### src/rtl/rob_retire_if.sv
// -----------------------------------------------------------------------------
// rob_retire_if
//
// Purpose:
//   Groups every non-clock/reset signal of the reorder buffer into one
//   interface: dispatch allocation, FU completion, the free-pool push
//   channel, the architectural commit report and the occupancy status.
//
// Modports:
//   slave  - the reorder buffer itself. It consumes allocation, completion
//            and free_full, and produces ready/index, push, commit and status.
//   master - the surrounding pipeline (dispatch, FU lanes, free pool, areg
//            file), which is the mirror image of the slave view.
//
// Signal summary:
//   alloc_valid / alloc_ready / alloc_rob_num   dispatch handshake + index
//   alloc_reg_write, alloc_rd, alloc_old_rd,
//   alloc_ard, alloc_pc                         entry payload
//   cmpl_valid[2:0], cmpl_rob_num[3*IDX-1:0]    per-lane completion
//   free_full / free_push / free_reg            free-pool push channel
//   commit_valid, commit_ard, commit_prd,
//   commit_pc                                   committed mapping
//   rob_count, rob_empty, rob_full              occupancy status
// -----------------------------------------------------------------------------
interface rob_retire_if #(
    parameter int ROB_IDX_WIDTH = 4,
    parameter int PREG_WIDTH    = 6,
    parameter int AREG_WIDTH    = 5,
    parameter int PC_WIDTH      = 12,
    parameter int NUM_LANES     = 3
);
    // Dispatch side
    logic                              alloc_valid;
    logic                              alloc_ready;
    logic                              alloc_reg_write;
    logic [PREG_WIDTH-1:0]             alloc_rd;
    logic [PREG_WIDTH-1:0]             alloc_old_rd;
    logic [AREG_WIDTH-1:0]             alloc_ard;
    logic [PC_WIDTH-1:0]               alloc_pc;
    logic [ROB_IDX_WIDTH-1:0]          alloc_rob_num;

    // Completion lanes
    logic [NUM_LANES-1:0]              cmpl_valid;
    logic [NUM_LANES*ROB_IDX_WIDTH-1:0] cmpl_rob_num;

    // Free-pool push channel
    logic                              free_full;
    logic                              free_push;
    logic [PREG_WIDTH-1:0]             free_reg;

    // Commit report
    logic                              commit_valid;
    logic [AREG_WIDTH-1:0]             commit_ard;
    logic [PREG_WIDTH-1:0]             commit_prd;
    logic [PC_WIDTH-1:0]               commit_pc;

    // Status
    logic [ROB_IDX_WIDTH:0]            rob_count;
    logic                              rob_empty;
    logic                              rob_full;

    modport slave (
        input  alloc_valid, alloc_reg_write, alloc_rd, alloc_old_rd,
               alloc_ard, alloc_pc,
        input  cmpl_valid, cmpl_rob_num,
        input  free_full,
        output alloc_ready, alloc_rob_num,
        output free_push, free_reg,
        output commit_valid, commit_ard, commit_prd, commit_pc,
        output rob_count, rob_empty, rob_full
    );

    modport master (
        output alloc_valid, alloc_reg_write, alloc_rd, alloc_old_rd,
               alloc_ard, alloc_pc,
        output cmpl_valid, cmpl_rob_num,
        output free_full,
        input  alloc_ready, alloc_rob_num,
        input  free_push, free_reg,
        input  commit_valid, commit_ard, commit_prd, commit_pc,
        input  rob_count, rob_empty, rob_full
    );
endinterface

### src/rtl/rob_retire.sv
// -----------------------------------------------------------------------------
// rob_retire
//
// Purpose:
//   16-entry in-order reorder buffer. Dispatch allocates one entry per cycle
//   at the tail, up to three FU lanes mark entries done, and at most one
//   entry per cycle retires from the head in program order. A retiring entry
//   returns its old physical destination to the free pool and reports its
//   committed mapping (ard -> rd, pc) to the architectural register file.
//
// Ports:
//   clk  - clock
//   rst  - asynchronous, active-low reset
//   bus  - rob_retire_if.slave (allocation, completion, free-pool push,
//          commit report, status); see rob_retire_if.sv
//
// Timing:
//   alloc_ready, alloc_rob_num, rob_count/empty/full are functions of the
//   current registers only. Commit and push outputs are registered and
//   appear one cycle after the edge at which the retire decision was taken.
// -----------------------------------------------------------------------------
module rob_retire #(
    parameter int ROB_DEPTH     = 16,
    parameter int ROB_IDX_WIDTH = 4,
    parameter int PREG_WIDTH    = 6,
    parameter int AREG_WIDTH    = 5,
    parameter int PC_WIDTH      = 12
) (
    input  logic         clk,
    input  logic         rst,
    rob_retire_if.slave  bus
);

    localparam int NUM_LANES = 3;
    localparam logic [ROB_IDX_WIDTH:0]   FULL_COUNT = (ROB_IDX_WIDTH+1)'(ROB_DEPTH);
    localparam logic [ROB_IDX_WIDTH:0]   CNT_ONE    = (ROB_IDX_WIDTH+1)'(1);
    localparam logic [ROB_IDX_WIDTH-1:0] IDX_ONE    = ROB_IDX_WIDTH'(1);

    // -------------------------------------------------------------------------
    // Pointers, occupancy and per-entry status bits (reset)
    // -------------------------------------------------------------------------
    logic [ROB_IDX_WIDTH-1:0] head_q, head_d;
    logic [ROB_IDX_WIDTH-1:0] tail_q, tail_d;
    logic [ROB_IDX_WIDTH:0]   count_q, count_d;
    logic [ROB_DEPTH-1:0]     valid_q, valid_d;
    logic [ROB_DEPTH-1:0]     done_q, done_d;

    // -------------------------------------------------------------------------
    // Entry payload (no reset: only ever read behind a valid bit)
    // -------------------------------------------------------------------------
    logic                  rw_mem_q     [ROB_DEPTH];
    logic [PREG_WIDTH-1:0] rd_mem_q     [ROB_DEPTH];
    logic [PREG_WIDTH-1:0] old_rd_mem_q [ROB_DEPTH];
    logic [AREG_WIDTH-1:0] ard_mem_q    [ROB_DEPTH];
    logic [PC_WIDTH-1:0]   pc_mem_q     [ROB_DEPTH];

    // -------------------------------------------------------------------------
    // Registered retire outputs
    // -------------------------------------------------------------------------
    logic                  commit_valid_q, commit_valid_d;
    logic                  free_push_q,    free_push_d;
    logic [PREG_WIDTH-1:0] free_reg_q,     free_reg_d;
    logic [AREG_WIDTH-1:0] commit_ard_q,   commit_ard_d;
    logic [PREG_WIDTH-1:0] commit_prd_q,   commit_prd_d;
    logic [PC_WIDTH-1:0]   commit_pc_q,    commit_pc_d;

    // -------------------------------------------------------------------------
    // Handshake decisions
    // -------------------------------------------------------------------------
    logic                  alloc_ready_w;
    logic                  alloc_fire;
    logic                  head_valid;
    logic                  head_done;
    logic                  head_rw;
    logic                  retire_fire;

    // Allocation looks at the pre-edge count only: a full ROB refuses a new
    // entry even when the head retires in the same cycle.
    assign alloc_ready_w = (count_q != FULL_COUNT);
    assign alloc_fire    = bus.alloc_valid && alloc_ready_w;

    assign head_valid    = valid_q[head_q];
    assign head_done     = done_q[head_q];
    assign head_rw       = rw_mem_q[head_q];

    // Only register-writing entries need a free-pool slot, so a full pool
    // stalls just those; non-writing entries retire regardless.
    assign retire_fire   = head_valid && head_done && (!head_rw || !bus.free_full);

    // -------------------------------------------------------------------------
    // Per-entry valid/done next state
    // -------------------------------------------------------------------------
    genvar gi;
    generate
        for (gi = 0; gi < ROB_DEPTH; gi++) begin : g_entry
            logic cmpl_hit;
            logic alloc_here;
            logic retire_here;

            // Any lane naming this slot; several lanes hitting it is harmless.
            always_comb begin
                cmpl_hit = 1'b0;
                for (int l = 0; l < NUM_LANES; l++) begin
                    if (bus.cmpl_valid[l] &&
                        (bus.cmpl_rob_num[l*ROB_IDX_WIDTH +: ROB_IDX_WIDTH] ==
                         ROB_IDX_WIDTH'(gi))) begin
                        cmpl_hit = 1'b1;
                    end
                end
            end

            assign alloc_here  = alloc_fire  && (tail_q == ROB_IDX_WIDTH'(gi));
            assign retire_here = retire_fire && (head_q == ROB_IDX_WIDTH'(gi));

            // Priority: allocation (fresh entry, not done) over retirement
            // (slot freed) over completion. Completion only lands on a slot
            // that is already valid, so stale strobes to empty slots vanish.
            assign valid_d[gi] = alloc_here  ? 1'b1 :
                                 retire_here ? 1'b0 :
                                 valid_q[gi];
            assign done_d[gi]  = alloc_here  ? 1'b0 :
                                 retire_here ? 1'b0 :
                                 (done_q[gi] | (cmpl_hit & valid_q[gi]));
        end
    endgenerate

    // -------------------------------------------------------------------------
    // Pointer / count / output next state
    // -------------------------------------------------------------------------
    always_comb begin
        head_d = head_q;
        tail_d = tail_q;
        count_d = count_q;

        // Pointers are exactly ROB_IDX_WIDTH bits, so they wrap 15 -> 0.
        if (retire_fire) begin
            head_d = head_q + IDX_ONE;
        end
        if (alloc_fire) begin
            tail_d = tail_q + IDX_ONE;
        end

        if (alloc_fire && !retire_fire) begin
            count_d = count_q + CNT_ONE;
        end else if (!alloc_fire && retire_fire) begin
            count_d = count_q - CNT_ONE;
        end
    end

    always_comb begin
        // Strobes are single-cycle; data holds its last value between retires.
        commit_valid_d = retire_fire;
        free_push_d    = retire_fire && head_rw;
        free_reg_d     = free_reg_q;
        commit_ard_d   = commit_ard_q;
        commit_prd_d   = commit_prd_q;
        commit_pc_d    = commit_pc_q;

        if (retire_fire) begin
            free_reg_d   = old_rd_mem_q[head_q];
            commit_ard_d = ard_mem_q[head_q];
            commit_prd_d = rd_mem_q[head_q];
            commit_pc_d  = pc_mem_q[head_q];
        end
    end

    // -------------------------------------------------------------------------
    // State registers
    // -------------------------------------------------------------------------
    always_ff @(posedge clk or negedge rst) begin
        if (!rst) begin
            head_q         <= '0;
            tail_q         <= '0;
            count_q        <= '0;
            valid_q        <= '0;
            done_q         <= '0;
            commit_valid_q <= 1'b0;
            free_push_q    <= 1'b0;
            free_reg_q     <= '0;
            commit_ard_q   <= '0;
            commit_prd_q   <= '0;
            commit_pc_q    <= '0;
        end else begin
            head_q         <= head_d;
            tail_q         <= tail_d;
            count_q        <= count_d;
            valid_q        <= valid_d;
            done_q         <= done_d;
            commit_valid_q <= commit_valid_d;
            free_push_q    <= free_push_d;
            free_reg_q     <= free_reg_d;
            commit_ard_q   <= commit_ard_d;
            commit_prd_q   <= commit_prd_d;
            commit_pc_q    <= commit_pc_d;
        end
    end

    // Payload is written once at allocation and read only at the head.
    always_ff @(posedge clk) begin
        if (alloc_fire) begin
            rw_mem_q[tail_q]     <= bus.alloc_reg_write;
            rd_mem_q[tail_q]     <= bus.alloc_rd;
            old_rd_mem_q[tail_q] <= bus.alloc_old_rd;
            ard_mem_q[tail_q]    <= bus.alloc_ard;
            pc_mem_q[tail_q]     <= bus.alloc_pc;
        end
    end

    // -------------------------------------------------------------------------
    // Outputs
    // -------------------------------------------------------------------------
    assign bus.alloc_ready   = alloc_ready_w;
    assign bus.alloc_rob_num = tail_q;
    assign bus.rob_count     = count_q;
    assign bus.rob_empty     = (count_q == '0);
    assign bus.rob_full      = (count_q == FULL_COUNT);

    assign bus.commit_valid  = commit_valid_q;
    assign bus.commit_ard    = commit_ard_q;
    assign bus.commit_prd    = commit_prd_q;
    assign bus.commit_pc     = commit_pc_q;
    assign bus.free_push     = free_push_q;
    assign bus.free_reg      = free_reg_q;

endmodule

### src/flat_wrapper.sv
// flat-port wrapper written by rule: the top's interface ports become plain ports
module rob_retire_flat 
#(
    parameter int ROB_DEPTH     = 16,
    parameter int ROB_IDX_WIDTH = 4,
    parameter int PREG_WIDTH    = 6,
    parameter int AREG_WIDTH    = 5,
    parameter int PC_WIDTH      = 12
)
  (clk, rst, bus_alloc_valid, bus_alloc_reg_write, bus_alloc_rd, bus_alloc_old_rd, bus_alloc_ard, bus_alloc_pc, bus_cmpl_valid, bus_cmpl_rob_num, bus_free_full, bus_alloc_ready, bus_alloc_rob_num, bus_free_push, bus_free_reg, bus_commit_valid, bus_commit_ard, bus_commit_prd, bus_commit_pc, bus_rob_count, bus_rob_empty, bus_rob_full);
  rob_retire_if #(.ROB_IDX_WIDTH(ROB_IDX_WIDTH), .PREG_WIDTH(PREG_WIDTH), .AREG_WIDTH(AREG_WIDTH), .PC_WIDTH(PC_WIDTH), .NUM_LANES(3)) bus_i ();
  input  logic clk;
  input  logic rst;
  input wire logic [$bits(bus_i.alloc_valid)-1:0] bus_alloc_valid;
  input wire logic [$bits(bus_i.alloc_reg_write)-1:0] bus_alloc_reg_write;
  input wire logic [$bits(bus_i.alloc_rd)-1:0] bus_alloc_rd;
  input wire logic [$bits(bus_i.alloc_old_rd)-1:0] bus_alloc_old_rd;
  input wire logic [$bits(bus_i.alloc_ard)-1:0] bus_alloc_ard;
  input wire logic [$bits(bus_i.alloc_pc)-1:0] bus_alloc_pc;
  input wire logic [$bits(bus_i.cmpl_valid)-1:0] bus_cmpl_valid;
  input wire logic [$bits(bus_i.cmpl_rob_num)-1:0] bus_cmpl_rob_num;
  input wire logic [$bits(bus_i.free_full)-1:0] bus_free_full;
  output wire logic [$bits(bus_i.alloc_ready)-1:0] bus_alloc_ready;
  output wire logic [$bits(bus_i.alloc_rob_num)-1:0] bus_alloc_rob_num;
  output wire logic [$bits(bus_i.free_push)-1:0] bus_free_push;
  output wire logic [$bits(bus_i.free_reg)-1:0] bus_free_reg;
  output wire logic [$bits(bus_i.commit_valid)-1:0] bus_commit_valid;
  output wire logic [$bits(bus_i.commit_ard)-1:0] bus_commit_ard;
  output wire logic [$bits(bus_i.commit_prd)-1:0] bus_commit_prd;
  output wire logic [$bits(bus_i.commit_pc)-1:0] bus_commit_pc;
  output wire logic [$bits(bus_i.rob_count)-1:0] bus_rob_count;
  output wire logic [$bits(bus_i.rob_empty)-1:0] bus_rob_empty;
  output wire logic [$bits(bus_i.rob_full)-1:0] bus_rob_full;
  assign bus_i.alloc_valid = bus_alloc_valid;
  assign bus_i.alloc_reg_write = bus_alloc_reg_write;
  assign bus_i.alloc_rd = bus_alloc_rd;
  assign bus_i.alloc_old_rd = bus_alloc_old_rd;
  assign bus_i.alloc_ard = bus_alloc_ard;
  assign bus_i.alloc_pc = bus_alloc_pc;
  assign bus_i.cmpl_valid = bus_cmpl_valid;
  assign bus_i.cmpl_rob_num = bus_cmpl_rob_num;
  assign bus_i.free_full = bus_free_full;
  assign bus_alloc_ready = bus_i.alloc_ready;
  assign bus_alloc_rob_num = bus_i.alloc_rob_num;
  assign bus_free_push = bus_i.free_push;
  assign bus_free_reg = bus_i.free_reg;
  assign bus_commit_valid = bus_i.commit_valid;
  assign bus_commit_ard = bus_i.commit_ard;
  assign bus_commit_prd = bus_i.commit_prd;
  assign bus_commit_pc = bus_i.commit_pc;
  assign bus_rob_count = bus_i.rob_count;
  assign bus_rob_empty = bus_i.rob_empty;
  assign bus_rob_full = bus_i.rob_full;
  rob_retire #(.ROB_DEPTH(ROB_DEPTH), .ROB_IDX_WIDTH(ROB_IDX_WIDTH), .PREG_WIDTH(PREG_WIDTH), .AREG_WIDTH(AREG_WIDTH), .PC_WIDTH(PC_WIDTH)) u_core (.clk(clk), .rst(rst), .bus(bus_i));
endmodule
### config.mk
export PLATFORM = asap7
export DESIGN_NAME = rob_retire_flat
export DESIGN_NICKNAME = d
export VERILOG_FILES = /design/src/rtl/rob_retire_if.sv /design/src/rtl/rob_retire.sv /design/src/flat_wrapper.sv
export SDC_FILE = /design/constraint.sdc
export NUM_CORES = 1
export LEC_CHECK = 0
export ABC_AREA = 1
export BUFFER_PORTS_ARGS = -buffer_cell BUFx2_ASAP7_75t_R
export CAP_MARGIN = 20
export CORE_UTILIZATION = 50
export CORNER = TC
export CTS_CLUSTER_SIZE = 8
export DETAILED_ROUTE_END_ITERATION = 8
export GPL_TIMING_DRIVEN = 0
export PLACE_DENSITY_LB_ADDON = 0.1
export SYNTH_ARGS = -nofsm -noshare
export SYNTH_HDL_FRONTEND = slang
export SYNTH_SLANG_ARGS = --single-unit
### constraint.sdc
# times in ps, capacitances in fF
create_clock -name clk -period 360 [get_ports clk]
set_clock_uncertainty 20 [all_clocks]
set_input_delay 36 -clock clk [delete_from_list [all_inputs] [get_ports clk]]
set_output_delay 36 -clock clk [all_outputs]
set_load 2 [all_outputs]
### asap7_excerpts/config.mk
# Some lines of asap7/config.mk
# The design's config.mk overrides what is set with ?=.
export DONT_USE_CELLS          = *x1p*_ASAP7* *xp*_ASAP7*
export DONT_USE_CELLS          += SDF* ICG*
export MIN_ROUTING_LAYER       ?= M2
export MIN_CLK_ROUTING_LAYER   ?= M4
export MAX_ROUTING_LAYER       ?= M7
### asap7_excerpts/tech.lef
# Some lines of asap7/lef/asap7_tech_1x_201209.lef
LAYER M1
  TYPE ROUTING ;
  DIRECTION VERTICAL ;
  PITCH 0.036 ;
  WIDTH 0.018 ;
END M1
LAYER M2
  TYPE ROUTING ;
  DIRECTION HORIZONTAL ;
  WIDTH 0.018 ;
  PITCH 0.045 0.036 ;
END M2
LAYER M3
  TYPE ROUTING ;
  DIRECTION VERTICAL ;
  PITCH 0.036 ;
  WIDTH 0.018 ;
END M3
LAYER M4
  TYPE ROUTING ;
  DIRECTION HORIZONTAL ;
  PITCH 0.048 ;
  WIDTH 0.024 ;
END M4
LAYER M5
  TYPE ROUTING ;
  DIRECTION VERTICAL ;
  PITCH 0.048 ;
  WIDTH 0.024 ;
END M5
LAYER M6
  TYPE ROUTING ;
  DIRECTION HORIZONTAL ;
  PITCH 0.064 ;
  WIDTH 0.032 ;
END M6
LAYER M7
  TYPE ROUTING ;
  DIRECTION VERTICAL ;
  PITCH 0.064 ;
  WIDTH 0.032 ;
  TYPE ROUTING ;
  DIRECTION VERTICAL ;
END M7
# Some lines of asap7/lef/asap7sc7p5t_28_R_1x_220121a.lef
SITE asap7sc7p5t
  CLASS CORE ;
  SIZE 0.054 BY 0.270 ;
END asap7sc7p5t
### asap7_excerpts/setRC.tcl
# Some lines of asap7/setRC.tcl
# kohm/um and fF/um, for estimates until the routed wires are extracted.
set_layer_rc -layer M2 -resistance 4.62311E-02 -capacitance 1.84542E-01
set_layer_rc -layer M3 -resistance 3.63251E-02 -capacitance 1.53955E-01
set_layer_rc -layer M4 -resistance 2.03083E-02 -capacitance 1.89434E-01
set_layer_rc -layer M5 -resistance 1.93005E-02 -capacitance 1.71593E-01
set_layer_rc -layer M6 -resistance 1.18619E-02 -capacitance 1.76146E-01
set_layer_rc -layer M7 -resistance 1.25311E-02 -capacitance 1.47030E-01
set_wire_rc -signal -resistance 3.23151E-02 -capacitance 1.73323E-01
set_wire_rc -clock -resistance 5.13971E-02 -capacitance 1.44549E-01
### asap7_excerpts/cells.lib
/* Excerpt of the cell library that the flow read, with its values unchanged. Cells: for some kinds
   of gate, the type with the most total area after synthesis of the first run. It also covers part
   of the worst setup path after synthesis of the first run. Some of that path's arcs have their
   delay table, with only the index points near the path's slews and loads. Further tables are
   examples, with their first few index points only. Units and nominal conditions, the same in each
   file, are given once. Everything else is left out. */
/* asap7/lib/NLDM/asap7sc7p5t_AO_RVT_TT_nldm_211120.lib.gz */
library (asap7sc7p5t_AO_RVT_TT_nldm_211120) {
  delay_model : table_lookup;
  capacitive_load_unit (1,ff);
  leakage_power_unit : "1pW";
  time_unit : "1ps";
  voltage_unit : "1V";
  nom_temperature : 25;
  nom_voltage : 0.7;
  operating_conditions (PVT_0P7V_25C) {
    process : 1;
    temperature : 25;
    voltage : 0.7;
  }
  lu_table_template (delay_template_7x7_x1) {
    variable_1 : input_net_transition;
    variable_2 : total_output_net_capacitance;
  }
  power_lut_template (power_template_7x7_x1) {
    variable_1 : input_transition_time;
    variable_2 : total_output_net_capacitance;
  }
  cell (AO21x1_ASAP7_75t_R) {
    area : 0.08748;
    leakage_power () {
      value : 121.333;
    }
    pin (Y) {
      direction : output;
      function : "(A1 * A2) + (B)";
      internal_power () {
        related_pin : "B";
        when : "(!A1 * !A2)";
        rise_power (power_template_7x7_x1) {
          index_1 ("5, 10");
          index_2 ("0.72, 1.44, 2.88");
          values ( \
            "0.101072, 0.105126, 0.108445", \
            "0.096912, 0.100737, 0.104178" \
          );
        }
      }
    }
    pin (A1) {
      direction : input;
      capacitance : 0.556025;
    }
    pin (A2) {
      direction : input;
      capacitance : 0.57002;
    }
    pin (B) {
      direction : input;
      capacitance : 0.570737;
    }
  }
  cell (AOI21x1_ASAP7_75t_R) {
    area : 0.11664;
    pin (Y) {
      direction : output;
      function : "(!A1 * !B) + (!A2 * !B)";
      timing () {
        related_pin : "A2";
        timing_sense : negative_unate;
        timing_type : combinational;
        cell_rise (delay_template_7x7_x1) {
          index_1 ("5, 10, 20");
          index_2 ("0.36, 0.72, 1.44, 2.88");
          values ( \
            "8.81627, 10.2534, 13.0825, 18.6841", \
            "10.205, 11.6247, 14.4887, 20.0967", \
            "12.4691, 14.1163, 17.1697, 22.8172" \
          );
        }
      }
    }
    pin (A1) {
      direction : input;
      capacitance : 1.11252;
    }
    pin (A2) {
      direction : input;
      capacitance : 0.963289;
    }
    pin (B) {
      direction : input;
      capacitance : 1.13437;
    }
  }
}
/* asap7/lib/NLDM/asap7sc7p5t_INVBUF_RVT_TT_nldm_220122.lib.gz */
library (asap7sc7p5t_INVBUF_RVT_TT_nldm_211120) {
  lu_table_template (delay_template_7x7_x1) {
    variable_1 : input_net_transition;
    variable_2 : total_output_net_capacitance;
  }
  cell (BUFx12f_ASAP7_75t_R) {
    area : 0.26244;
    pin (Y) {
      direction : output;
      function : "A";
      timing () {
        related_pin : "A";
        timing_sense : positive_unate;
        timing_type : combinational;
        cell_fall (delay_template_7x7_x1) {
          index_1 ("20, 40");
          index_2 ("11.52, 23.04, 46.08");
          values ( \
            "23.9807, 27.9103, 34.9016", \
            "30.0249, 34.0631, 41.1239" \
          );
        }
      }
    }
    pin (A) {
      direction : input;
      capacitance : 2.34288;
    }
  }
  cell (INVx1_ASAP7_75t_R) {
    area : 0.04374;
    pin (Y) {
      direction : output;
      function : "!A";
      timing () {
        related_pin : "A";
        timing_sense : negative_unate;
        timing_type : combinational;
        cell_fall (delay_template_7x7_x1) {
          index_1 ("10, 20, 40");
          index_2 ("0.72, 1.44, 2.88");
          values ( \
            "7.71302, 10.1596, 14.8368", \
            "10.1061, 13.3743, 18.4017", \
            "13.269, 17.8226, 24.5832" \
          );
        }
      }
    }
    pin (A) {
      direction : input;
      capacitance : 0.619928;
    }
  }
}
/* asap7/lib/NLDM/asap7sc7p5t_SEQ_RVT_TT_nldm_220123.lib */
library (asap7sc7p5t_SEQ_RVT_TT_nldm_220123) {
  lu_table_template (delay_template_7x7) {
    variable_1 : input_net_transition;
    variable_2 : total_output_net_capacitance;
  }
  power_lut_template (passive_power_template_7x1) {
    variable_1 : input_transition_time;
  }
  cell (DFFASRHQNx1_ASAP7_75t_R) {
    area : 0.37908;
    pin (QN) {
      direction : output;
      function : "IQN";
      timing () {
        related_pin : "CLK";
        timing_sense : non_unate;
        timing_type : rising_edge;
        cell_fall (delay_template_7x7) {
          index_1 ("5, 10");
          index_2 ("1.44, 2.88");
          values ( \
            "58.133, 67.2161", \
            "59.8579, 68.9454" \
          );
        }
      }
    }
    pin (CLK) {
      direction : input;
      capacitance : 0.462899;
    }
    pin (D) {
      direction : input;
      capacitance : 0.561679;
    }
    pin (RESETN) {
      direction : input;
      capacitance : 0.73979;
    }
    pin (SETN) {
      direction : input;
      capacitance : 1.07945;
    }
    ff (IQN,IQNN) {
      clear : "!SETN";
      clocked_on : "CLK";
      next_state : "!D";
      preset : "!RESETN";
    }
  }
  cell (DFFHQNx1_ASAP7_75t_R) {
    area : 0.2916;
    leakage_power () {
      value : 229.737;
    }
    pin (QN) {
      direction : output;
      function : "IQN";
    }
    pin (CLK) {
      direction : input;
      capacitance : 0.474736;
      internal_power () {
        when : "(!D * !QN)";
        fall_power (passive_power_template_7x1) {
          index_1 ("5, 10, 20");
          values ( \
            "0.573837, 0.570405, 0.564506" \
          );
        }
      }
    }
    pin (D) {
      direction : input;
      capacitance : 0.558822;
    }
    ff (IQN,IQNN) {
      clocked_on : "CLK";
      next_state : "!D";
    }
  }
}
/* asap7/lib/NLDM/asap7sc7p5t_SIMPLE_RVT_TT_nldm_211120.lib.gz */
library (asap7sc7p5t_SIMPLE_RVT_TT_nldm_211120) {
  cell (AND3x1_ASAP7_75t_R) {
    area : 0.08748;
    leakage_power () {
      value : 100.76;
    }
    pin (Y) {
      direction : output;
      function : "(A * B * C)";
    }
    pin (A) {
      direction : input;
      capacitance : 0.589755;
    }
    pin (B) {
      direction : input;
      capacitance : 0.553015;
    }
    pin (C) {
      direction : input;
      capacitance : 0.55229;
    }
  }
  cell (NOR2x1_ASAP7_75t_R) {
    area : 0.08748;
    leakage_power () {
      value : 82.0628;
    }
    pin (Y) {
      direction : output;
      function : "(!A * !B)";
    }
    pin (A) {
      direction : input;
      capacitance : 1.00136;
    }
    pin (B) {
      direction : input;
      capacitance : 1.01718;
    }
  }
}
Word-level counts from Yosys, hierarchy flattened:

Memories as Yosys holds them, arrays and structs flattened. A register that Yosys moved wholly into a read port is not among the register bits.
Index checks and enable logic that the tools add are counted.

* register bits: 47
* latch bits: 0
* RAM bits: 480
* ROM bits: 0
* input port bits: 49
* output and inout port bits: 43
* logic and storage cells: 379
* memories kept: 5

* $add $sub $neg: 4
* $mul: 0
* div/mod/pow operators: 0
* magnitude comparators: 1
* equality and inequality tests: 77
* shifts and indexed selects: 0
* muxes and demuxes: 120
* bitwise operators: 32
* reduce and logical (&&, ||, !) cells: 118

Memory list
* u_core.pc_mem_q: words 16, bits a word 12, read ports 1, clocked after Yosys merged registers in 1, write ports 1, line rob_retire.sv:55 `logic [PC_WIDTH-1:0] pc_mem_q [ROB_DEPTH];`
* u_core.old_rd_mem_q: words 16, bits a word 6, read ports 1, clocked after Yosys merged registers in 1, write ports 1, line rob_retire.sv:53 `logic [PREG_WIDTH-1:0] old_rd_mem_q [ROB_DEPTH];`
* u_core.rd_mem_q: words 16, bits a word 6, read ports 1, clocked after Yosys merged registers in 1, write ports 1, line rob_retire.sv:52 `logic [PREG_WIDTH-1:0] rd_mem_q [ROB_DEPTH];`
* u_core.ard_mem_q: words 16, bits a word 5, read ports 1, clocked after Yosys merged registers in 1, write ports 1, line rob_retire.sv:54 `logic [AREG_WIDTH-1:0] ard_mem_q [ROB_DEPTH];`
* u_core.rw_mem_q: words 16, bits a word 1, read ports 1, clocked after Yosys merged registers in 0, write ports 1, line rob_retire.sv:51 `logic rw_mem_q [ROB_DEPTH];`

Operator list (count)
* $eq 4x4->1 const B: 40
* $mux 1: 116
* $logic_and 1x1->1: 86
* $eq 4x3->1 const B: 20
* $eq 4x2->1 const B: 10
* $reduce_bool 2->1: 17
* $eq 4x1->1 const B: 5
* $logic_not 4->1: 5
* $and 1x1->1: 16
* $or 1x1->1: 16
* $mux 5: 2
* $add 4x1->4 const B: 2
* $bmux 1 s4: 2
* $logic_not 1->1: 8
* $add 5x1->5 const B: 1
* $eq 5x5->1 const B: 1
* $logic_not 5->1: 1
* $lt 4x5->1 const B: 1
* $ne 5x5->1 const B: 1
* $sub 5x1->5 const B: 1
* $logic_or 1x1->1: 1

Depth between registers and ports, before layout:

Gate-level depths: netlist of the first run.

* depth in word-level cells: 9
* gate-level depth with buffers: 17
* gate-level depth less buffers: 15

Worst setup path before layout of the first run:

No wires, ideal clock.

* kind: flip-flop to flip-flop
* from: register u_core.head_q[0]
* to: register u_core.count_q[3] (netlist: u_core.bus.rob_count[3])
* library setup time: 26.4 ps
* arrival: 362.4 ps
* required time: 313.6 ps
* setup slack: -48.7 ps
* cell stages (with the launch flop): 18
* buffers on the path: 2
* period minus slack after synthesis: 408.7 ps
* path through: DFFASRHQNx1 BUFx12f INVx11 BUFx12f NAND2x2 AOI21x1 INVx1 AOI21x1 INVx1 NAND2x1 OAI21x1 AOI21x1 MAJx2 FAx1 INVx1 OA21x2 AO21x2 XOR2x1

* longest elaborated chain between the ends: 7
* elaborated cells on any way between the ends: 14
* those cells by class: mux: 5; reduce/logical: 8; memory: 1

Ends and longest elaborated chain
* from (decl): line rob_retire.sv:42 `logic [ROB_IDX_WIDTH-1:0] head_q, head_d;`
* from (signal assigned): line rob_retire.sv:172 `head_q <= '0;`
* from (signal assigned): line rob_retire.sv:184 `head_q <= head_d;`
* $mem_v2 16x1, or another cell as far along
* $logic_not 1->1, or another cell as far along: line rob_retire.sv:88 `assign retire_fire = head_valid && head_done && (!head_rw || !bus.free_full);`
* $logic_or 1x1->1 / $logic_and 1x1->1 (equally long branches): line rob_retire.sv:88
* $logic_and 1x1->1 (*): line rob_retire.sv:88
* $logic_not 1->1: line rob_retire.sv:143 `if (alloc_fire && !retire_fire) begin`
* $logic_and 1x1->1: line rob_retire.sv:143
* $mux 5 / $reduce_bool 2->1 (equally long branches)
* to (signal assigned): line rob_retire.sv:186 `count_q <= count_d;`
* to (decl): line rob_retire.sv:44 `logic [ROB_IDX_WIDTH:0] count_q, count_d;`

Every way passes the cells marked *; elsewhere a longest branch is shown, timed or not. The select of a mux whose other input is x is not followed.
A chain may end at the register's enable or synchronous reset.

Worst setup path in the final report of the first run:

Same ends and word-level chain as after synthesis.

The excerpt's cells in the synthesized netlist of the first run:

Cells by type
* DFFHQNx1: count 480, area of all instances 139.968 µm²
* AO21x1: count 535, area of all instances 46.802 µm²
* NOR2x1: count 432, area of all instances 37.791 µm²
* DFFASRHQNx1: count 76, area of all instances 28.810 µm²
* AND3x1: count 210, area of all instances 18.371 µm²
* INVx1: count 311, area of all instances 13.603 µm²
* AOI21x1: count 49, area of all instances 5.715 µm²
* BUFx12f: count 6, area of all instances 1.575 µm²
* types not in the excerpt (34): count 667, area of all instances 77.157 µm²
* all cells: count 2766, area of all instances 369.793 µm²

Worst setup path after synthesis of the first run, arc by arc:

No wires, ideal clock.

* kind: flip-flop to flip-flop
* launch clock arrival: 0.0 ps

Arc by arc
* DFFASRHQNx1: arc CLK->QN, edge in and out rise->fall, input transition 0.0 ps, load capacitance 2.34 fF, arc delay 62.1 ps
* BUFx12f: arc A->Y, edge in and out fall->fall, input transition 34.3 ps, load capacitance 16.76 fF, arc delay 30.1 ps
* INVx11: arc A->Y, edge in and out fall->rise, input transition 16.2 ps, load capacitance 11.81 fF, arc delay 12.6 ps
* BUFx12f: arc A->Y, edge in and out rise->rise, input transition 14.7 ps, load capacitance 12.74 fF, arc delay 21.5 ps
* NAND2x2: arc B->Y, edge in and out rise->fall, input transition 15.0 ps, load capacitance 0.96 fF, arc delay 8.5 ps
* AOI21x1: arc A2->Y, edge in and out fall->rise, input transition 9.1 ps, load capacitance 0.62 fF, arc delay 11.0 ps
* INVx1: arc A->Y, edge in and out rise->fall, input transition 13.9 ps, load capacitance 0.96 fF, arc delay 9.6 ps
* AOI21x1: arc A2->Y, edge in and out fall->rise, input transition 10.2 ps, load capacitance 1.64 fF, arc delay 15.3 ps
* INVx1: arc A->Y, edge in and out rise->fall, input transition 29.3 ps, load capacitance 0.99 fF, arc delay 13.0 ps
* NAND2x1: arc B->Y, edge in and out fall->rise, input transition 13.9 ps, load capacitance 1.66 fF, arc delay 15.5 ps
* OAI21x1: arc A1->Y, edge in and out rise->fall, input transition 22.0 ps, load capacitance 1.11 fF, arc delay 12.1 ps
* AOI21x1: arc A1->Y, edge in and out fall->rise, input transition 14.2 ps, load capacitance 3.00 fF, arc delay 21.3 ps
* MAJx2: arc A->Y, edge in and out rise->rise, input transition 36.1 ps, load capacitance 2.95 fF, arc delay 35.3 ps
* FAx1: arc B->CON, edge in and out rise->fall, input transition 19.6 ps, load capacitance 1.17 fF, arc delay 23.0 ps
* INVx1: arc A->Y, edge in and out fall->rise, input transition 33.0 ps, load capacitance 0.57 fF, arc delay 13.3 ps
* OA21x2: arc B->Y, edge in and out rise->rise, input transition 14.6 ps, load capacitance 0.57 fF, arc delay 21.8 ps
* AO21x2: arc B->Y, edge in and out rise->rise, input transition 8.8 ps, load capacitance 1.52 fF, arc delay 17.2 ps
* XOR2x1: arc A->Y, edge in and out rise->rise, input transition 13.0 ps, load capacitance 0.56 fF, arc delay 19.2 ps

* arrival: 362.4 ps
* required time: 313.6 ps
* setup slack: -48.7 ps

==> flow_summary.yaml, run 1 <==
synthesis:
  postSynthRegisterBits: 556
  synthesis.yosys.warnings: 1
  synth_top_area_share_pct: 37.9
  synth_seq_area_share_pct: 45.6
  synth.avg_cell_area_um2: 0.134
  async_flop_share_pct: 13.7
  yosys.cell_types.count: 42
  post-synth-top-area-cell: "DFFHQNx1_ASAP7_75t_R"
  syn_area_um2: 370
  yosys_most_used_dff: "DFFHQNx1_ASAP7_75t_R"
  synthesis.instances: 2766
  netlist_top_cells_area: "DFFHQNx1_ASAP7_75t_R, AO21x1_ASAP7_75t_R, NOR2x1_ASAP7_75t_R"
layout:
  instances_no_fill: 3430
  largest_reg_flops: 192
  insertedDiodeCount: 0
  layout.core_utilization_pct: 59.8
  nets: 3206
  post_synthesis_to_final_layout_area_growth_pct: 18.6
  layout_top_registers: "u_core.pc_mem_q x192, u_core.old_rd_mem_q x96, u_core.rd_mem_q x96"
  layout.cells.most_common: "AO21x1_ASAP7_75t_R"
  mostFrequentLayoutCells: "AO21x1_ASAP7_75t_R, DFFHQNx1_ASAP7_75t_R, NOR2x1_ASAP7_75t_R"
  fraction_of_layout_cells_with_a_size_suffix_above_1_pct: 24.5
  regMostFlops: "u_core.pc_mem_q"
clock_tree:
  htreeDepth: 3
  cts-root-to-sink-buffers: 3
  clock_insertion_delay_at_the_later_pin_of_the_skew_report_ps: 102
  cts-root-buf: "BUFx8_ASAP7_75t_R"
  cts_tree: "done"
  clk_pin_slew_ps: 10
  cts_buf_count: 79
  tritoncts_num_sinks: 556
power_and_ir_drop:
  power.density_cell_area_mw_per_mm2: 27100
  vdd_drop_max_uv: 12100
  leakage_power_nw: 380
  totalPowerFinal_w: 0.0119
status:
  run_status: "finished with violations"
  violations_in_the_final_reports: "negative setup slack"
detailed_routing:
  routed_wire_length_per_instance_um: 3.12
  avgViaCountPerCell: 8.17
  m4_length_mm: 1.53
  detail-route-antenna-nets: 0
  totalWireLength_mm: 10.7
  total_m3_wirelength_after_detailed_routing_mm: 5.03
  drt_pass1_iterations: 4
  drc: 0
  drt-initial-drc-count: 606
  routedLengthm2_mm: 3.88
  routed-via-count: 28000
placed_design:
  port-buffer-count: 85
  pre_cts_ws_ps: -88.4
  dp.final_hpwl_mm: 7.59
  place_congestion: 0.623
  post-place-cells: 3179
timing:
  slew_headroom_pct: 66.7
  timing_hold_violations_final: 0
  drv_slew: 0
  setup_slack_ps: -59.2
  maximum_operating_frequency_mhz: 2390
  report.final.setup_viol: 331
  min_period_over_period_pct: 116
  final_critical_period_ps: 419
  worst_slew_pin_slew_ps: 107
  grt_setup_unrepaired: "true"
worst_setup_path:
  worstPathMaxFanout: 5
  start_kind: "register"
  end_kind: "register"
  worstPathRequired_ps: 419
  timing.critical_path.arrival_ps: 478
  critPathKind: "register to register"
die:
  design.core.area_um2: 733
  die_wd_um: 29.2
  area_of_the_die_um2: 852
  io_pins: 92
  initial_utilization_pct: 50.4
  die_height_um: 29.2
  std_cell_rows: 100
global_route:
  globalRouteOverflowTotal: 0
  grt_first_pass_wirelength_mm: 15.1
  grt_pass1_vias: 24300
  groute.usage.overall_pct: 14.5
  grt_max_degree: 31
worst_hold_path:
  worst_hold_path_type: "input pin to register"
job:
  timing.max_cap.violations: 0
[critical path, cell delays in order, from the launching register on]
cell                     delay [ps]
DFFASRHQNx1_ASAP7_75t_R          59
BUFx12_ASAP7_75t_R               35
INVx11_ASAP7_75t_R               11
BUFx6f_ASAP7_75t_R               22
NOR2x1_ASAP7_75t_R               13
OAI21x1_ASAP7_75t_R              17
AOI21x1_ASAP7_75t_R              17
INVx1_ASAP7_75t_R                17
NAND2x1_ASAP7_75t_R              14
OAI21x1_ASAP7_75t_R              17
AOI21x1_ASAP7_75t_R              16
MAJx2_ASAP7_75t_R                36
FAx1_ASAP7_75t_R                 26
INVx1_ASAP7_75t_R                13
OA21x2_ASAP7_75t_R               18
AO21x2_ASAP7_75t_R               27
XOR2x1_ASAP7_75t_R               12
[final cells by class]
type	count	area (um^2)
tie	76	3.32
sequential	556	169
tap	251	7.32
fill	3650	295
inverter	319	14.4
buffer	234	26.9
timing repair buffer	236	21.0
clock inverter	3	0.831
multi-input combinational	1654	169
clock buffer	101	26.6
[cells in the mapped netlist (2+ instances only)]
master and instances:
AO21x1_ASAP7_75t_R 535, DFFHQNx1_ASAP7_75t_R 480, NOR2x1_ASAP7_75t_R 432, INVx1_ASAP7_75t_R 311, AND3x1_ASAP7_75t_R 210, BUFx2_ASAP7_75t_R 182
DFFASRHQNx1_ASAP7_75t_R 76, OAI22x1_ASAP7_75t_R 71, AO221x1_ASAP7_75t_R 58, OA22x2_ASAP7_75t_R 58, AOI21x1_ASAP7_75t_R 49, AOI22x1_ASAP7_75t_R 42
BUFx3_ASAP7_75t_R 37, OR3x1_ASAP7_75t_R 31, OA211x2_ASAP7_75t_R 29, OAI21x1_ASAP7_75t_R 25, AOI221x1_ASAP7_75t_R 18, AND2x2_ASAP7_75t_R 14
NAND2x1_ASAP7_75t_R 12, AO21x2_ASAP7_75t_R 11, OA221x2_ASAP7_75t_R 11, AND3x2_ASAP7_75t_R 10, XOR2x2_ASAP7_75t_R 7, AO22x1_ASAP7_75t_R 6
BUFx12f_ASAP7_75t_R 6, NAND2x2_ASAP7_75t_R 6, INVx2_ASAP7_75t_R 5, BUFx4_ASAP7_75t_R 4, BUFx6f_ASAP7_75t_R 4, NOR2x2_ASAP7_75t_R 4
OA21x2_ASAP7_75t_R 4, AND2x4_ASAP7_75t_R 3, BUFx4f_ASAP7_75t_R 2, INVx3_ASAP7_75t_R 2, MAJx2_ASAP7_75t_R 2, NOR3x1_ASAP7_75t_R 2
XOR2x1_ASAP7_75t_R 2
[per-layer routing]
layer	part of all wire (%)	track usage (%)	up-vias
M1	-	-	10000
M2	36	35.0	15500
M3	47	28.4	2240
M4	14	4.94	253
M5	2.4	2.77	6
M6	0.084	0	0
M7	0	0	-
[per-stage QoR]
step	area (um^2)	setup TNS, ps	hold slack (ps)
floorplan	373	-76.8	-5.16
detailed placement	387	-16440	38.4
global route	438	-7306	0.507
global placement	387	-16943	44.1
CTS	430	-2677	0.305
finish	438	-4550	5.84
[logic make-up after synthesis]
| logic type | after synthesis | synth area share, % |
|---|---|---|
| buffers and inverters | 555 | 9.10 |
| and+or+nand+nor | 724 | 17.4 |
| DFF | 556 | 45.6 |
| AOI/OAI and AO/OA | 918 | 27.3 |
| other | 1 | 0.0118 |
| adders and majority gates | 3 | 0.126 |
| xor gates and xnor gates | 9 | 0.398 |
[worst paths after layout]
| check | slack [ps] | endpoint | from | cells past startpoint |
|---|---|---|---|---|
| min | 6 | u_core.rd_mem_q[13][4] | bus_alloc_rd[4] | 4 |
| max reg2reg | -59 | u_core.bus.rob_count[3] | u_core.head_q[0] | 16 |
| max in group asynchronous | 241 | u_core.bus.commit_prd[0] | rst | 8 |
| min in group asynchronous | 13 | u_core.done_q[0] | rst | 7 |
| max | -59 | u_core.bus.rob_count[3] | u_core.head_q[0] | 16 |
| min reg2reg | 45 | u_core.rd_mem_q[10][3] | u_core.rd_mem_q[10][3] | 2 |
[power by group]
| part | switching (W) | internal [W] |
|---|---|---|
| registers | 0.000610 | 0.00357 |
| logic | 0.00280 | 0.00256 |
| clock network | 0.000817 | 0.00153 |
[timing repair]
| action | CTS | global route |
|---|---|---|
| endpoints found under the hold margin | 517 | 1 |
| setup buffers | 23 | 15 |
| hold buffers | 102 | 1 |
| endpoints found under the setup margin | 552 | 527 |
| pin swaps | 31 | 10 |
| resized for setup | 154 | 169 |
| gates cloned | 4 | 5 |
(Power assumes the default switching activity.)
==> inputs of run 2 (changes only) <==
--- a/config.mk
+++ b/config.mk
@@ -13,7 +13,9 @@
 export CTS_CLUSTER_SIZE = 8
 export DETAILED_ROUTE_END_ITERATION = 8
 export GPL_TIMING_DRIVEN = 0
+export MAX_ROUTING_LAYER = M5
 export PLACE_DENSITY_LB_ADDON = 0.1
+export SKIP_CTS_REPAIR_TIMING = 1
 export SYNTH_ARGS = -nofsm -noshare
 export SYNTH_HDL_FRONTEND = slang
 export SYNTH_SLANG_ARGS = --single-unit
==> run 2 against run 1 <==
The flow still finishes with violations (negative setup slack). First-iteration DRC count rose by 16%. Design area is 2.6% lower. Routed wire length is 1.4% lower. Combinational power fell by 6.9%. Setup slack got worse by 11 ps. Die area stayed put. Critical path depth increased by 1. Fmax fell by 2.7%. Sequential cell count unchanged. Power fell by 3.1%. Utilization shrank 1.5 points. Count of clock-buffer cells in the layout unchanged. Critical endpoint unchanged. Largest power group unchanged. Highest routed layer is now M5.
==> flow_summary.yaml, run 2 (synthesis results as in run 1) <==
detailed_routing:
  total_m3_wirelength_after_detailed_routing_mm: 4.93
  detail-route-antenna-nets: 0
  drt_pass1_iterations: 4
  drt-initial-drc-count: 701
  routedLengthm2_mm: 4.00
  totalWireLength_mm: 10.6
  routed_wire_length_per_instance_um: 3.10
  m4_length_mm: 1.39
  avgViaCountPerCell: 8.14
  drc: 0
  routed-via-count: 27700
layout:
  nets: 3184
  mostFrequentLayoutCells: "AO21x1_ASAP7_75t_R, DFFHQNx1_ASAP7_75t_R, NOR2x1_ASAP7_75t_R"
  fraction_of_layout_cells_with_a_size_suffix_above_1_pct: 23.2
  largest_reg_flops: 192
  layout_top_registers: "u_core.pc_mem_q x192, u_core.old_rd_mem_q x96, u_core.rd_mem_q x96"
  instances_no_fill: 3408
  insertedDiodeCount: 0
  regMostFlops: "u_core.pc_mem_q"
  post_synthesis_to_final_layout_area_growth_pct: 15.5
  layout.cells.most_common: "AO21x1_ASAP7_75t_R"
worst_setup_path:
  worstPathMaxFanout: 7
  timing.critical_path.arrival_ps: 491
  end_kind: "register"
  critical_path.max_stage_delay_ps: 59
  critPathKind: "register to register"
  start_kind: "register"
  critical_path_top_delay_cell: "DFFASRHQNx1_ASAP7_75t_R"
  worstPathRequired_ps: 420
  timing.critical_path.cells: "BUFx12 > INVx11 > BUFx12f > NAND2x2 > AOI21x1 > INVx1 > AOI21x1 > INVx1 > NAND2x1 > OAI21x1 > AOI21x1 > MAJx2 > FAx1 > INVx1 > OA21x2 > AO21x2 > XOR2x1"
clock_tree:
  cts_buf_count: 79
  cts_tree: "done"
  htreeDepth: 3
  clk_pin_slew_ps: 10
  clock_insertion_delay_at_the_later_pin_of_the_skew_report_ps: 102
  cts-root-to-sink-buffers: 3
  tritoncts_num_sinks: 556
  cts-root-buf: "BUFx8_ASAP7_75t_R"
power_and_ir_drop:
  power.density_cell_area_mw_per_mm2: 27000
  sequentialPowerShare_pct: 36.3
  switchingPower_w: 0.00410
  leakage_power_nw: 351
  internal-power_w: 0.00741
  comb_power_share_pct: 43.3
  power_switching_share_pct: 35.6
  vdd_drop_max_uv: 11600
  pwr-share-clk_pct: 20.4
timing:
  slew_headroom_pct: 70.6
  final_critical_period_ps: 431
  report.final.setup_viol: 552
  hold_slack_ps: 2.85
  grt_setup_unrepaired: "true"
  setup_slack_ps: -70.7
  maximum_operating_frequency_mhz: 2320
  min_period_over_period_pct: 120
  drv_slew: 0
  timing_hold_violations_final: 0
  worst_slew_pin_slew_ps: 94.0
die:
  area_of_the_die_um2: 852
  die_wd_um: 29.2
  std_cell_rows: 100
  io_pins: 92
  die_height_um: 29.2
  initial_utilization_pct: 50.4
  design.core.area_um2: 733
global_route:
  grt_pass1_vias: 23600
  groute.usage.overall_pct: 18.2
  globalRouteOverflowTotal: 0
  grt_max_degree: 31
  grt_first_pass_wirelength_mm: 14.6
placed_design:
  port-buffer-count: 85
  dp.final_hpwl_mm: 7.59
  post-place-cells: 3179
  place_congestion: 0.691
job:
  timing.max_cap.violations: 0
status:
  violations_in_the_final_reports: "negative setup slack"
  run_status: "finished with violations"
worst_hold_path:
  worst_hold_path_type: "input pin to register"
## run 2: cell count changes in the layout (fill, tap and decap cells not counted), moves of 20 or more
| cell | before | now |
|---|---|---|
| BUFx2_ASAP7_75t_R | 312 | 360 |
| BUFx4f_ASAP7_75t_R | 27 | 6 |
| NOR2x2_ASAP7_75t_R | 30 | 10 |
| BUFx12f_ASAP7_75t_R | 38 | 11 |
| BUFx6f_ASAP7_75t_R | 51 | 20 |
| NOR2x1_ASAP7_75t_R | 406 | 426 |
## run 2: power groups by stage
stage               Sequential, W  Combinational [W]  Clock (W)
floorplan                 0.00416            0.00394          0
global placement          0.00421            0.00470          0
detailed placement        0.00422            0.00475          0
CTS                       0.00418            0.00477    0.00235
global route              0.00423            0.00517    0.00242
finish                    0.00418            0.00498    0.00235
## run 2: layer usage
metal  track usage (%)  part of all wire (%)  up-vias
M3                27.2                    47     2070
M6                   -                     0        0
M4                4.18                    13      250
M1                   -                     -     9972
M5                2.77                   2.2        0
M7                   -                     0        -
M2                34.1                    38    15400
## run 2: stage by stage
step	setup TNS, ps	setup WS, ps	util, %	cell area, um^2	power (W)
5_1_grt	-20788	-82.3	58.3	427	0.0118
3_5_place_dp	-16490	-88.6	52.8	387	0.00897
3_3_place_gp	-16992	-87.4	52.7	387	0.00890
2_1_floorplan	-76.8	-48.1	-	373	0.00810
4_1_cts	-21474	-87.6	56.6	415	0.0113
6_report	-17416	-70.7	58.3	427	0.0115
## run 2: worst max-delay path: cells and delay by family (launching register included)
kind	cells	cell delay, ps
flip-flops	1	59
AND/OR/NAND/NOR	2	32
buffers and inverters	6	105
XOR/XNOR	1	20
adder cells (fa/ha/maj)	2	58
AO/OA/AOI/OAI	6	106
## run 2: cell type report
cell class | instances | area, um^2
fillers | 3674 | 306
inverters | 319 | 14.3
tie cells | 76 | 3.32
repair buffers | 212 | 16.6
clock inverters | 3 | 0.831
well taps | 251 | 7.32
clock buffers | 101 | 26.6
multi-input cells | 1654 | 168
flip-flops and latches | 556 | 169
plain buffers | 236 | 21.5
## run 2: path summary, 6_finish.rpt
kind | startpoint | to | slack [ps] | depth (start not counted)
max | u_core.head_q[0] | u_core.bus.rob_count[3] | -71 | 17
min | bus_alloc_old_rd[3] | u_core.old_rd_mem_q[14][3] | 3 | 5
max reg2reg | u_core.head_q[0] | u_core.bus.rob_count[3] | -71 | 17
min reg2reg | u_core.rd_mem_q[10][3] | u_core.rd_mem_q[10][3] | 45 | 2
max in group asynchronous | rst | u_core.bus.commit_prd[0] | 220 | 9
min in group asynchronous | rst | u_core.valid_q[0] | 10 | 7
